**src/rtl/mem_ctrl_if.sv**
```systemverilog
// Bundle of the I-cache and load/store request channels plus the byte-wide RAM/IO bus.
// master is the controller side; slave is the requesters and external memory.
interface mem_ctrl_if #(
    parameter int ADDR_W = 32
);
    logic [7:0]        mem_din;
    logic [7:0]        mem_dout;
    logic [ADDR_W-1:0] mem_a;
    logic              mem_wr;
    logic              io_buffer_full;

    logic              ic_req;
    logic [ADDR_W-1:0] ic_addr;
    logic              ic_done;
    logic [31:0]       ic_data;

    logic              ls_req;
    logic              ls_wr;
    logic [ADDR_W-1:0] ls_addr;
    logic [1:0]        ls_size;
    logic [31:0]       ls_wdata;
    logic              ls_done;
    logic [31:0]       ls_rdata;

    logic              flush;

    modport master (
        input  mem_din, io_buffer_full,
        input  ic_req, ic_addr,
        input  ls_req, ls_wr, ls_addr, ls_size, ls_wdata,
        input  flush,
        output mem_dout, mem_a, mem_wr,
        output ic_done, ic_data,
        output ls_done, ls_rdata
    );

    modport slave (
        output mem_din, io_buffer_full,
        output ic_req, ic_addr,
        output ls_req, ls_wr, ls_addr, ls_size, ls_wdata,
        output flush,
        input  mem_dout, mem_a, mem_wr,
        input  ic_done, ic_data,
        input  ls_done, ls_rdata
    );
endinterface

```
**src/rtl/mem_ctrl.sv**
```systemverilog
// Single-port memory controller: round-robin arbiter between I-cache fetches and the
// load/store buffer, serialising word/halfword/byte accesses onto a byte-wide bus.
module mem_ctrl #(
    parameter int         ADDR_W = 32,
    parameter logic [1:0] IO_HI  = 2'b11
) (
    input  logic       clk,
    input  logic       rst,
    input  logic       rdy,
    mem_ctrl_if.master bus
);
    typedef enum logic [1:0] {IDLE, READ, WRITE, DONE} state_t;
    typedef enum logic {OWN_IC, OWN_LS} owner_t;

    state_t            state;
    owner_t            owner;
    owner_t            last_grant;
    logic [ADDR_W-1:0] base;
    logic [2:0]        n;
    logic [2:0]        cnt;
    logic [31:0]       buf_q;
    logic              wr_q;

    logic [ADDR_W-1:0] mem_a_q;
    logic [7:0]        mem_dout_q;
    logic              mem_wr_q;
    logic              ic_done_q;
    logic              ls_done_q;
    logic [31:0]       ic_data_q;
    logic [31:0]       ls_rdata_q;

    logic              ic_elig;
    logic              ls_elig;
    logic              grant_ic;
    logic              grant_ls;
    logic [ADDR_W-1:0] grant_addr;
    logic [2:0]        ls_n;
    logic [2:0]        cnt_inc;
    logic              io_stall;
    logic [31:0]       rd_word;

    // NOTE: every signal written here gets a default first, so no path leaves it
    // unassigned and no latch is inferred.
    always_comb begin
        ic_elig    = bus.ic_req && !bus.flush;
        ls_elig    = bus.ls_req && !(bus.flush && !bus.ls_wr);
        grant_ic   = ic_elig && (!ls_elig || last_grant == OWN_LS);
        grant_ls   = ls_elig && !grant_ic;
        grant_addr = grant_ic ? bus.ic_addr : bus.ls_addr;
        case (bus.ls_size)
            2'd0:    ls_n = 3'd1;
            2'd1:    ls_n = 3'd2;
            default: ls_n = 3'd4;
        endcase
        cnt_inc  = cnt + 3'd1;
        io_stall = (state == WRITE) && (base[17:16] == IO_HI) && bus.io_buffer_full;
        // The byte returned this cycle belongs to the address issued one cycle earlier.
        rd_word  = buf_q;
        for (int i = 0; i < 4; i++) begin
            if (cnt == 3'(i + 1)) rd_word[8*i +: 8] = bus.mem_din;
        end
    end

    // NOTE: sequential state uses non-blocking assignments so every register samples
    // pre-edge values, independent of statement order.
    always_ff @(posedge clk) begin
        if (!rst) begin
            state      <= IDLE;
            owner      <= OWN_IC;
            last_grant <= OWN_LS;
            base       <= '0;
            n          <= '0;
            cnt        <= '0;
            buf_q      <= '0;
            wr_q       <= 1'b0;
            mem_a_q    <= '0;
            mem_dout_q <= '0;
            mem_wr_q   <= 1'b0;
            ic_done_q  <= 1'b0;
            ls_done_q  <= 1'b0;
            ic_data_q  <= '0;
            ls_rdata_q <= '0;
        end else if (rdy) begin
            ic_done_q <= 1'b0;
            ls_done_q <= 1'b0;
            case (state)
                IDLE: begin
                    cnt      <= '0;
                    mem_a_q  <= '0;
                    mem_wr_q <= 1'b0;
                    if (grant_ic || grant_ls) begin
                        if (ic_elig && ls_elig) last_grant <= grant_ic ? OWN_IC : OWN_LS;
                        owner   <= grant_ic ? OWN_IC : OWN_LS;
                        base    <= grant_addr;
                        mem_a_q <= grant_addr;
                        n       <= grant_ic ? 3'd4 : ls_n;
                        wr_q    <= grant_ls && bus.ls_wr;
                        if (grant_ls && bus.ls_wr) begin
                            buf_q      <= bus.ls_wdata;
                            mem_dout_q <= bus.ls_wdata[7:0];
                            mem_wr_q   <= 1'b1;
                            state      <= WRITE;
                        end else begin
                            buf_q <= '0;
                            state <= READ;
                        end
                    end
                end
                READ: begin
                    if (bus.flush) begin
                        state   <= IDLE;
                        cnt     <= '0;
                        mem_a_q <= '0;
                    end else if (cnt == n) begin
                        buf_q   <= rd_word;
                        mem_a_q <= '0;
                        state   <= DONE;
                        if (owner == OWN_IC) begin
                            ic_done_q <= 1'b1;
                            ic_data_q <= rd_word;
                        end else begin
                            ls_done_q  <= 1'b1;
                            ls_rdata_q <= rd_word;
                        end
                    end else begin
                        buf_q   <= rd_word;
                        cnt     <= cnt_inc;
                        mem_a_q <= (cnt_inc < n) ? base + ADDR_W'(cnt_inc) : '0;
                    end
                end
                WRITE: begin
                    if (!io_stall) begin
                        if (cnt == n - 3'd1) begin
                            mem_wr_q  <= 1'b0;
                            mem_a_q   <= '0;
                            ls_done_q <= 1'b1;
                            state     <= DONE;
                        end else begin
                            cnt        <= cnt_inc;
                            mem_a_q    <= base + ADDR_W'(cnt_inc);
                            mem_dout_q <= buf_q[{cnt_inc[1:0], 3'b000} +: 8];
                        end
                    end
                end
                DONE: begin
                    state <= IDLE;
                end
                default: begin
                    state <= IDLE;
                end
            endcase
        end
    end

    // Frozen cycles and IO back-pressure suppress the strobes; a flush kills the
    // done pulse of a fetch or load but never of a store.
    assign bus.mem_a    = mem_a_q;
    assign bus.mem_dout = mem_dout_q;
    assign bus.mem_wr   = mem_wr_q && rdy && !io_stall;
    assign bus.ic_done  = ic_done_q && rdy && !bus.flush;
    assign bus.ls_done  = ls_done_q && rdy && !(bus.flush && !wr_q);
    assign bus.ic_data  = ic_data_q;
    assign bus.ls_rdata = ls_rdata_q;
endmodule

```
**src/flat_wrapper.sv**
```systemverilog
// flat-port wrapper written by rule: the top's interface ports become plain ports
module mem_ctrl_flat 
#(
    parameter int         ADDR_W = 32,
    parameter logic [1:0] IO_HI  = 2'b11
)
  (clk, rst, rdy, bus_mem_din, bus_io_buffer_full, bus_ic_req, bus_ic_addr, bus_ls_req, bus_ls_wr, bus_ls_addr, bus_ls_size, bus_ls_wdata, bus_flush, bus_mem_dout, bus_mem_a, bus_mem_wr, bus_ic_done, bus_ic_data, bus_ls_done, bus_ls_rdata);
  mem_ctrl_if #(.ADDR_W(ADDR_W)) bus_i ();
  input  logic clk;
  input  logic rst;
  input  logic rdy;
  input wire logic [$bits(bus_i.mem_din)-1:0] bus_mem_din;
  input wire logic [$bits(bus_i.io_buffer_full)-1:0] bus_io_buffer_full;
  input wire logic [$bits(bus_i.ic_req)-1:0] bus_ic_req;
  input wire logic [$bits(bus_i.ic_addr)-1:0] bus_ic_addr;
  input wire logic [$bits(bus_i.ls_req)-1:0] bus_ls_req;
  input wire logic [$bits(bus_i.ls_wr)-1:0] bus_ls_wr;
  input wire logic [$bits(bus_i.ls_addr)-1:0] bus_ls_addr;
  input wire logic [$bits(bus_i.ls_size)-1:0] bus_ls_size;
  input wire logic [$bits(bus_i.ls_wdata)-1:0] bus_ls_wdata;
  input wire logic [$bits(bus_i.flush)-1:0] bus_flush;
  output wire logic [$bits(bus_i.mem_dout)-1:0] bus_mem_dout;
  output wire logic [$bits(bus_i.mem_a)-1:0] bus_mem_a;
  output wire logic [$bits(bus_i.mem_wr)-1:0] bus_mem_wr;
  output wire logic [$bits(bus_i.ic_done)-1:0] bus_ic_done;
  output wire logic [$bits(bus_i.ic_data)-1:0] bus_ic_data;
  output wire logic [$bits(bus_i.ls_done)-1:0] bus_ls_done;
  output wire logic [$bits(bus_i.ls_rdata)-1:0] bus_ls_rdata;
  assign bus_i.mem_din = bus_mem_din;
  assign bus_i.io_buffer_full = bus_io_buffer_full;
  assign bus_i.ic_req = bus_ic_req;
  assign bus_i.ic_addr = bus_ic_addr;
  assign bus_i.ls_req = bus_ls_req;
  assign bus_i.ls_wr = bus_ls_wr;
  assign bus_i.ls_addr = bus_ls_addr;
  assign bus_i.ls_size = bus_ls_size;
  assign bus_i.ls_wdata = bus_ls_wdata;
  assign bus_i.flush = bus_flush;
  assign bus_mem_dout = bus_i.mem_dout;
  assign bus_mem_a = bus_i.mem_a;
  assign bus_mem_wr = bus_i.mem_wr;
  assign bus_ic_done = bus_i.ic_done;
  assign bus_ic_data = bus_i.ic_data;
  assign bus_ls_done = bus_i.ls_done;
  assign bus_ls_rdata = bus_i.ls_rdata;
  mem_ctrl #(.ADDR_W(ADDR_W), .IO_HI(IO_HI)) u_core (.clk(clk), .rst(rst), .rdy(rdy), .bus(bus_i));
endmodule
```
**config.mk**
```make
export PLATFORM = ihp-sg13g2
export DESIGN_NAME = mem_ctrl_flat
export DESIGN_NICKNAME = d
export VERILOG_FILES = /design/src/rtl/mem_ctrl_if.sv /design/src/rtl/mem_ctrl.sv /design/src/flat_wrapper.sv
export SDC_FILE = /design/constraint.sdc
export NUM_CORES = 1
export LEC_CHECK = 0
export BUFFER_PORTS_ARGS = -buffer_cell sg13g2_buf_2
export CORE_ASPECT_RATIO = 1.2
export CORE_MARGIN = 20
export CORE_UTILIZATION = 55
export CTS_BUF_LIST = sg13g2_buf_8 sg13g2_buf_16
export DETAILED_ROUTE_END_ITERATION = 6
export PLACE_DENSITY = 0.85
export REMOVE_ABC_BUFFERS = 1
export SYNTH_ARGS = -nofsm -noshare
export SYNTH_HDL_FRONTEND = slang
export SYNTH_SLANG_ARGS = --single-unit
```
**constraint.sdc**
```tcl
create_clock -name clk -period 2.4 [get_ports clk]
set_clock_uncertainty 0.15 [all_clocks]
set_input_delay 0.48 -clock clk [delete_from_list [all_inputs] [get_ports clk]]
set_output_delay 0.48 -clock clk [all_outputs]
set_load 0.02 [all_outputs]
```
==> summary.txt, run 1 <==
Run status
  • Status: complete, but fails checks
  • Violated checks: fanout limit

Cells and area
  • Area growth, synth to finish: 24.29%
  • Design area: around 24000 um2
  • Layout net count: around 1800
  • Post-route non-filler standard cell count: 1698
  • # diodes: 0
  • Share of cells above drive strength 1: 0.1690

Detailed routing
  • DR iter-0 viols: 660
  • Drt pass-1 iters: 5
  • Vias per cell: 5.802
  • Wirelength, routed: between 40000 and 50000 um
  • Remaining DRCs: 0
  • Vias: a little under 10000
  • Final antenna-violating net count: 0
  • Drt wl/cell: about 26 um

CTS
  • Clock slew at reported path FFs: ~0.03 ns
  • CTS tree: built
  • Num CTS Buffers: a little under 50
  • Hold buffers post-CTS: 0
  • Setup Buffers After CTS: 0
  • CTS-repair resized insts: 0
  • Clk root buf: buf_8
  • Clock tree sinks: 182
  • H-tree levels: 5
  • Worst-case clock buffer depth: 3
  • Worst skew pair latency: approximately 0.37 ns

Floorplanning
  • Initial Util: 0.5654
  • TAP cells: 0
  • Std-Cell Rows: 53
  • Core ar.: about 34000 um2
  • Die width: 211.3 um
  • I/O pins: around 220
  • Die H: approximately 250 um
  • Die footprint: around 52000 um2

Global routing
  • Initial antenna violation count: 0
  • Vias in the first global route: roughly 9800
  • Total Routing Usage GR: 0.1103
  • Largest net degree at the start of global routing: 17
  • First-pass GRT wire length: about 67000 um
  • Grt ovf: 0

Synthesis
  • Largest family of logic cells by synthesized area: simple AND/OR/NAND/NOR gates
  • Synth unique cells: 36
  • Yosys warning count: 1
  • Mapped Area: about 19000 um2
  • Mux cell area share after synthesis: 0.08606
  • Xor/xnor share of the synthesized area: 0.01500
  • Synth top cells by count: nor2_1 (190), dfrbpq_1 (182), a21oi_1 (109), nor3_1 (109), mux2_1 (75)
  • Complex-gate fraction of the synthesized area: 0.1271
  • Top-area cell type share of the netlist area: 0.4607
  • Top_reg_cell synth: dfrbpq_1
  • Most common cell in the netlist: nor2_1
  • Simple-gate area share of the yosys netlist: 0.2405
  • Cells after Synth: roughly 1200
  • Post-Syn Area per Cell: approximately 16 um2
  • Synth Register Bits: around 180
  • Cell accounting for the most synthesized area: dfrbpq_1
  • Largest cells by area after synthesis: dfrbpq_1 (46%), nor2_1 (7.1%), mux2_1 (7.0%)
  • Seq/Total Area, Yosys: 0.4607

Power
  • Leakage: between 700 and 800 nW
  • Register share of total power: 0.530
  • Switching Share: 0.1958
  • Internal power: between 0.006 and 0.007 W
  • Combinational share of power: 0.117
  • Sw Pwr: 0.001647 W
  • PD cells: between 300 and 400 nW/um2
  • Clock Power Share: 0.353
  • Worst VDD drop: around 12000 uV

Placement
  • Placed cell areas: between 20000 and 25000 um2
  • Port Buffers: 220
  • Pre-CTS setup slack: between 0.2 and 0.3 ns
  • Placed cells: 1639
  • Dpl hpwl: ~35000 um
  • Gpl congestion: approximately 0.57

Critical path
  • CP max stage delay: around 0.26 ns
  • R2R depth: 7
  • CP bufs+invs: 2
  • Worst EP arrival: 1.46 ns
  • Worst Setup Path Type: reg -> out
  • Worst setup EP type: output pin
  • Crit-path cells: nand3_1 > o21ai_1 > inv_1 > and2_1 > buf_2
  • Critical path peak fanout: 6
  • Crit-path slowest cell: dfrbpq_1
  • Worst EP required: 1.77 ns
  • Setup crit start kind: register
  • CP top delay family: simple AND/OR/NAND/NOR gates
  • Crit. path cell count: 5

Timing
  • Crit share post-route: 0.8704
  • Final Hold Vio Count: 0
  • Max-fanout violation count: 1
  • Slew @ Worst Pin: roughly 0.53 ns
  • Finish-stage setup viols: 0
  • Rel. slew slack: 0.7875
  • RSZ-0062 raised after global routing: false
  • Max frequency: about 480 MHz
  • Min cycle time layout: 2.089 ns
  • Final Worst Setup Slack: between 0.3 and 0.4 ns
  • Max-slew violations: 0

Run
  • MaxCap Viol Count: 0

Min path
  • Type of the most critical hold path: reg -> reg
  • Hold-critical path depth: 2
==> registers in the layout, indices dropped and copies added (netlist names), 2 cells and up <==
signal	cells
u_core.state	2
u_core.buf_q	32
u_core.n	3
u_core.bus.ic_data	32
u_core.bus.mem_a	32
u_core.bus.ls_rdata	32
u_core.base	32
u_core.bus.mem_dout	8
u_core.cnt	3
==> worst paths after layout <==
check / startpoint / end / slack (ns)
worst min-delay path: u_core.bus.ls_rdata[23] / u_core.bus.ls_rdata[23] / 0.15
worst max register to register: u_core.cnt[2] / u_core.bus.mem_a[30] / 0.34
worst max-delay path: u_core.base[16] / bus_mem_wr / 0.31
worst min register to register: u_core.bus.ls_rdata[23] / u_core.bus.ls_rdata[23] / 0.15
==> kinds of logic after synthesis <==
kind of cell	Yosys count
AND/OR/NAND/NOR	545
AO/OA/AOI/OAI	244
flip-flops	182
buffers and inverters	138
multiplexers	83
XOR/XNOR	20
other	1
==> layer usage <==
layer	routed length, um	share of wire	GRT usage
Metal2	23200	0.53	0.2846
Metal3	18660	0.43	0.1671
Metal4	1798	0.041	0.002362
Metal5	11	0.00025	0
==> worst min-delay path: cells and delay by family (launching register included) <==
kind,cells,cell delay [ns]
and+or+nand+nor,2,0.09
DFF,1,0.17
==> cell type report <==
class / instances / area, um2
fillers: 1624 / 10180
multi-input cells: 892 / 9072
flip-flops and latches: 182 / 8916
repair buffers: 360 / 3065
clock buffers: 49 / 1504
tie cells: 182 / 1321
inverters: 23 / 125.2
clock inverters: 10 / 54.43
==> metrics by stage <==
step	setup TNS, ns	total power, W	util	hold WS [ns]
after CTS	0	0.008419	0.7027	0.1357
after global routing	0	0.008676	0.7027	0.1686
after floorplan	-28.40	0.005091	-	0.1277
after detailed placement	0	0.005454	0.6572	0.1464
final	0	0.008413	0.7027	0.1529
after global placement	0	0.005418	0.6572	0.1397
==> placed cells by master, fill, tap and decap left out, types with 2 or more instances in the layout <==
master	instances
buf_2	228
nor2_1	190
dfrbpq_1	182
tiehi	182
buf_1	128
a21oi_1	109
nor3_1	109
mux2_1	75
nor2b_1	72
and2_1	58
o21ai_1	52
a22oi_1	41
nand2_1	38
buf_8	34
inv_1	33
a21o_1	30
nand3_1	24
nand2b_1	19
xor2_1	16
buf_16	16
a221oi_1	11
mux4_1	8
nand4_1	6
and3_1	6
nand3b_1	5
and4_1	5
nor4_1	4
xnor2_1	4
buf_4	3
nor2b_2	2
or2_1	2
==> power groups by stage <==
stage / Combinational (W) / Sequential [W] / Clock, W
global route: 0.00108 / 0.00447 / 0.00312
CTS: 0.000973 / 0.00446 / 0.00299
global placement: 0.000934 / 0.00448 / 0
finish: 0.000983 / 0.00446 / 0.00297
floorplan: 0.000572 / 0.00452 / 0
detailed placement: 0.000964 / 0.00449 / 0
(Power assumes the default switching activity.)
==> run 2, diff against run 1 <==
--- a/config.mk
+++ b/config.mk
@@ -5,13 +5,14 @@
 export SDC_FILE = /design/constraint.sdc
 export NUM_CORES = 1
 export LEC_CHECK = 0
+export ABC_AREA = 1
 export BUFFER_PORTS_ARGS = -buffer_cell sg13g2_buf_2
 export CORE_ASPECT_RATIO = 1.2
 export CORE_MARGIN = 20
 export CORE_UTILIZATION = 55
 export CTS_BUF_LIST = sg13g2_buf_8 sg13g2_buf_16
 export DETAILED_ROUTE_END_ITERATION = 6
-export PLACE_DENSITY = 0.85
+export PLACE_DENSITY = 0.86
 export REMOVE_ABC_BUFFERS = 1
 export SYNTH_ARGS = -nofsm -noshare
 export SYNTH_HDL_FRONTEND = slang
==> run 2 against run 1 <==
The run ends with fanout limit, setup timing unresolved. Clock power about the same. Sequential share of layout area increased by 1.3 points. Non-clock buffer count increased by 36. Global-route usage increased by 0.96 points. Synthesized cell count increased by 2.9%. Critical path type is now reg -> reg. Largest power group unchanged.
==> summary.txt, run 2 <==
Run status
  • Status: complete, but fails checks
  • Violated checks: fanout limit, setup timing

Placement
  • Dpl hpwl: 34850 um (+0.84%)
  • Port Buffers: 220 (unchanged)
  • Gpl congestion: 0.5959 (+4.4%)
  • Placed cells: 1713 (+4.5%)

Floorplanning
  • Die width: 204.2 um (-3.3%)
  • Std-Cell Rows: 51 (-3.8%)
  • Die footprint: 48420 um2 (-6.6%)
  • I/O pins: 221 (unchanged)
  • Die H: 237.1 um (-3.4%)
  • Initial Util: 0.5642 (-0.001202)
  • TAP cells: 0 (unchanged)
  • Core ar.: 31550 um2 (-7.8%)

CTS
  • H-tree levels: 5 (unchanged)
  • Num CTS Buffers: 49 (unchanged)
  • Hold buffers post-CTS: 0 (unchanged)
  • Worst skew pair latency: 0.37 ns (about the same)
  • Worst-case clock buffer depth: 3 (unchanged)
  • Clock tree sinks: 182 (unchanged)
  • CTS tree: built
  • Clk root buf: buf_8
  • Clock slew at reported path FFs: 0.03 ns (about the same)

Detailed routing
  • Remaining DRCs: 0 (unchanged)
  • Final antenna-violating net count: 0 (unchanged)
  • DR iter-0 viols: 766 (+16%)
  • Drt pass-1 iters: 5 (unchanged)
  • Vias: 10340 (+5.0%)
  • Wirelength, routed: 44620 um (+2.2%)
  • Drt wl/cell: 24.94 um (-3.0%)
  • Vias per cell: 5.781 (-0.37%)

Synthesis
  • Synth Register Bits: 182 (unchanged)
  • Seq/Total Area, Yosys: 0.5008 (+0.04016)
  • Synth unique cells: 27 (-25%)
  • Cell accounting for the most synthesized area: dfrbpq_1
  • Top-area cell type share of the netlist area: 0.5008 (+0.04016)
  • Yosys warning count: 1 (unchanged)
  • Largest cells by area after synthesis: dfrbpq_1 (50%), a21oi_1 (14%), o21ai_1 (11%)
  • Synth top cells by count: a21oi_1 (280), o21ai_1 (219), dfrbpq_1 (182)
  • Top_reg_cell synth: dfrbpq_1
  • Cells after Synth: 1248 (+2.9%)
  • Most common cell in the netlist: a21oi_1
  • Mapped Area: 17800 um2 (-8.0%)
  • Post-Syn Area per Cell: 14.27 um2 (-11%)

Critical path
  • Worst EP required: 2.50 ns (+0.73 ns)
  • Crit-path slowest cell: dfrbpq_2
  • Crit-path cells: nand2_2 > xnor2_1 > nand2_1 > nand2_2 > nand4_1 > nor3_2 > nand4_1 > nor3_2 > nand4_1 > nor3_2 > buf_1 > buf_2 > nand2_2 > nor2b_2 > buf_1 > buf_2 > a21oi_1 > o21ai_1 > a21oi_1
  • Critical path peak fanout: 4 (-2)
  • Worst Setup Path Type: reg -> reg
  • Worst EP arrival: 2.58 ns (+1.12 ns)
  • CP max stage delay: 0.20 ns (-0.06 ns)
  • Setup crit start kind: register
  • Worst setup EP type: register

Power
  • Clock Power Share: 0.341 (-0.012)
  • Leakage: 668.1 nW (-15%)
  • Combinational share of power: 0.132 (+0.015)
  • Internal power: 0.006833 W (+1.0%)
  • Sw Pwr: 0.001855 W (+13%)
  • Register share of total power: 0.527 (-0.003)
  • Worst VDD drop: 5671 uV (-53%)
  • Switching Share: 0.2135 (+0.01771)
  • PD cells: 373.8 nW/um2 (+6.9%)

Cells and area
  • Commonest non-fill, non-tap cells in the layout: a21oi_1 (280), buf_2 (227), o21ai_1 (219), tiehi (182), dfrbpq_1 (180)
  • Post-route non-filler standard cell count: 1789 (+5.4%)
  • Most common cell after layout, fill and taps aside: a21oi_1
  • Share of cells above drive strength 1: 0.1638 (-0.005244)
  • # diodes: 0 (unchanged)
  • Area growth, synth to finish: 30.55%
  • Layout net count: 1895 (+5.0%)

Timing
  • Final TNS setup: -0.3913 ns (-0.3913 ns)
  • Rel. slew slack: 0.8836 (+0.09616)
  • RSZ-0062 raised after global routing: true
  • Slew @ Worst Pin: 0.2918 ns (-0.2411 ns)
  • Final Worst Setup Slack: -0.08184 ns (-0.3928 ns)
  • Finish-stage setup viols: 9 (+9)
  • Min cycle time layout: 2.482 ns (+0.3928 ns)
  • Max-fanout violation count: 1 (unchanged)
  • Max frequency: 402.9 MHz (-16%)
  • Max-slew violations: 0 (unchanged)
  • Final Hold Vio Count: 0 (unchanged)
  • Crit share post-route: 1.034 (+0.1637)

Global routing
  • Total Routing Usage GR: 0.1199 (+0.009635)
  • Largest net degree at the start of global routing: 17 (unchanged)
  • First-pass GRT wire length: 67400 um (+0.61%)
  • Initial antenna violation count: 0 (unchanged)
  • Grt ovf: 0 (unchanged)
  • Vias in the first global route: 10180 (+3.6%)

Min path
  • Type of the most critical hold path: reg -> reg

Run
  • MaxCap Viol Count: 0 (unchanged)
[run 2: worst max-delay path, delay by kind of cell (launching register included)]
family	cells	cell delay [ns]
buffers and inverters	4	0.38
and+or+nand+nor	11	1.31
AOI/OAI and AO/OA	3	0.20
DFF	1	0.20
xor gates and xnor gates	1	0.12
[run 2: routing by layer]
metal / vias to the layer above / share of wire / GRT usage / wire, um
Metal1: 5244 / - / - / -
Metal2: 4639 / 0.51 / 0.3008 / 22610
Metal3: 441 / 0.44 / 0.1875 / 19460
Metal4: 18 / 0.055 / 0.005559 / 2465
Metal5: - / 0.0019 / 0 / 84
[run 2: per-stage QoR]
step | cell area (um2) | utilization | setup slack, ns | hold WS, ns | power (W)
after floorplan | 18370 | - | -1.479 | 0.1262 | 0.005223
after global placement | 21530 | 0.6822 | 0.07414 | 0.1267 | 0.005684
after detailed placement | 21530 | 0.6822 | -0.02864 | 0.1283 | 0.005718
after CTS | 23120 | 0.7326 | -0.01867 | 0.1058 | 0.008676
after global routing | 23240 | 0.7366 | -0.2400 | 0.1043 | 0.008965
final | 23240 | 0.7366 | -0.08184 | 0.1343 | 0.008689
[run 2: timing repair]
item,CTS,global route
pin swaps,2,11
setup buffers,4,15
gates resized for setup,1,11
hold endpoints to repair,0,0
setup endpoints to repair,3,11
[run 2: path summary, 6_finish.rpt]
kind / end / start / slack (ns) / cells after the start
hold / removal: u_core.bus.ic_data[17] / u_core.bus.ic_data[17] / 0.13 / 2
setup reg to reg: u_core.bus.mem_a[24] / u_core.cnt[0] / -0.08 / 19
hold reg to reg: u_core.bus.ic_data[17] / u_core.bus.ic_data[17] / 0.13 / 2
setup / recovery: u_core.bus.mem_a[24] / u_core.cnt[0] / -0.08 / 19
[run 2: final cells by class]
| cell class | instances | area (um2) |
|---|---|---|
| Inverter | 150 | 818.3 |
| Clock buffer | 49 | 1504 |
| Multi-Input combinational cell | 820 | 7339 |
| Timing Repair Buffer | 396 | 3286 |
| Tie cell | 182 | 1321 |
| Clock inverter | 10 | 54.43 |
| Sequential cell | 182 | 8920 |
| Fill cell | 1440 | 8312 |
[run 2: logic make-up (layout without fill, tap and decap cells)]
logic type | count (synthesis) | in the layout | synth area share
flip-flops | 182 | 182 | 0.5008
other | 1 | 182 | 0.0004077
AND/OR/NAND/NOR | 296 | 296 | 0.1392
XOR/XNOR | 7 | 7 | 0.005707
AO/OA/AOI/OAI | 517 | 517 | 0.2659
buffers and inverters | 245 | 605 | 0.08796
[run 2: power groups by stage]
stage,sequential [W],combinational (W),clock (W)
finish,0.00458,0.00114,0.00297
global route,0.00460,0.00126,0.00311
CTS,0.00458,0.00112,0.00298
detailed placement,0.00461,0.00111,0
global placement,0.00460,0.00108,0
floorplan,0.00464,0.000584,0
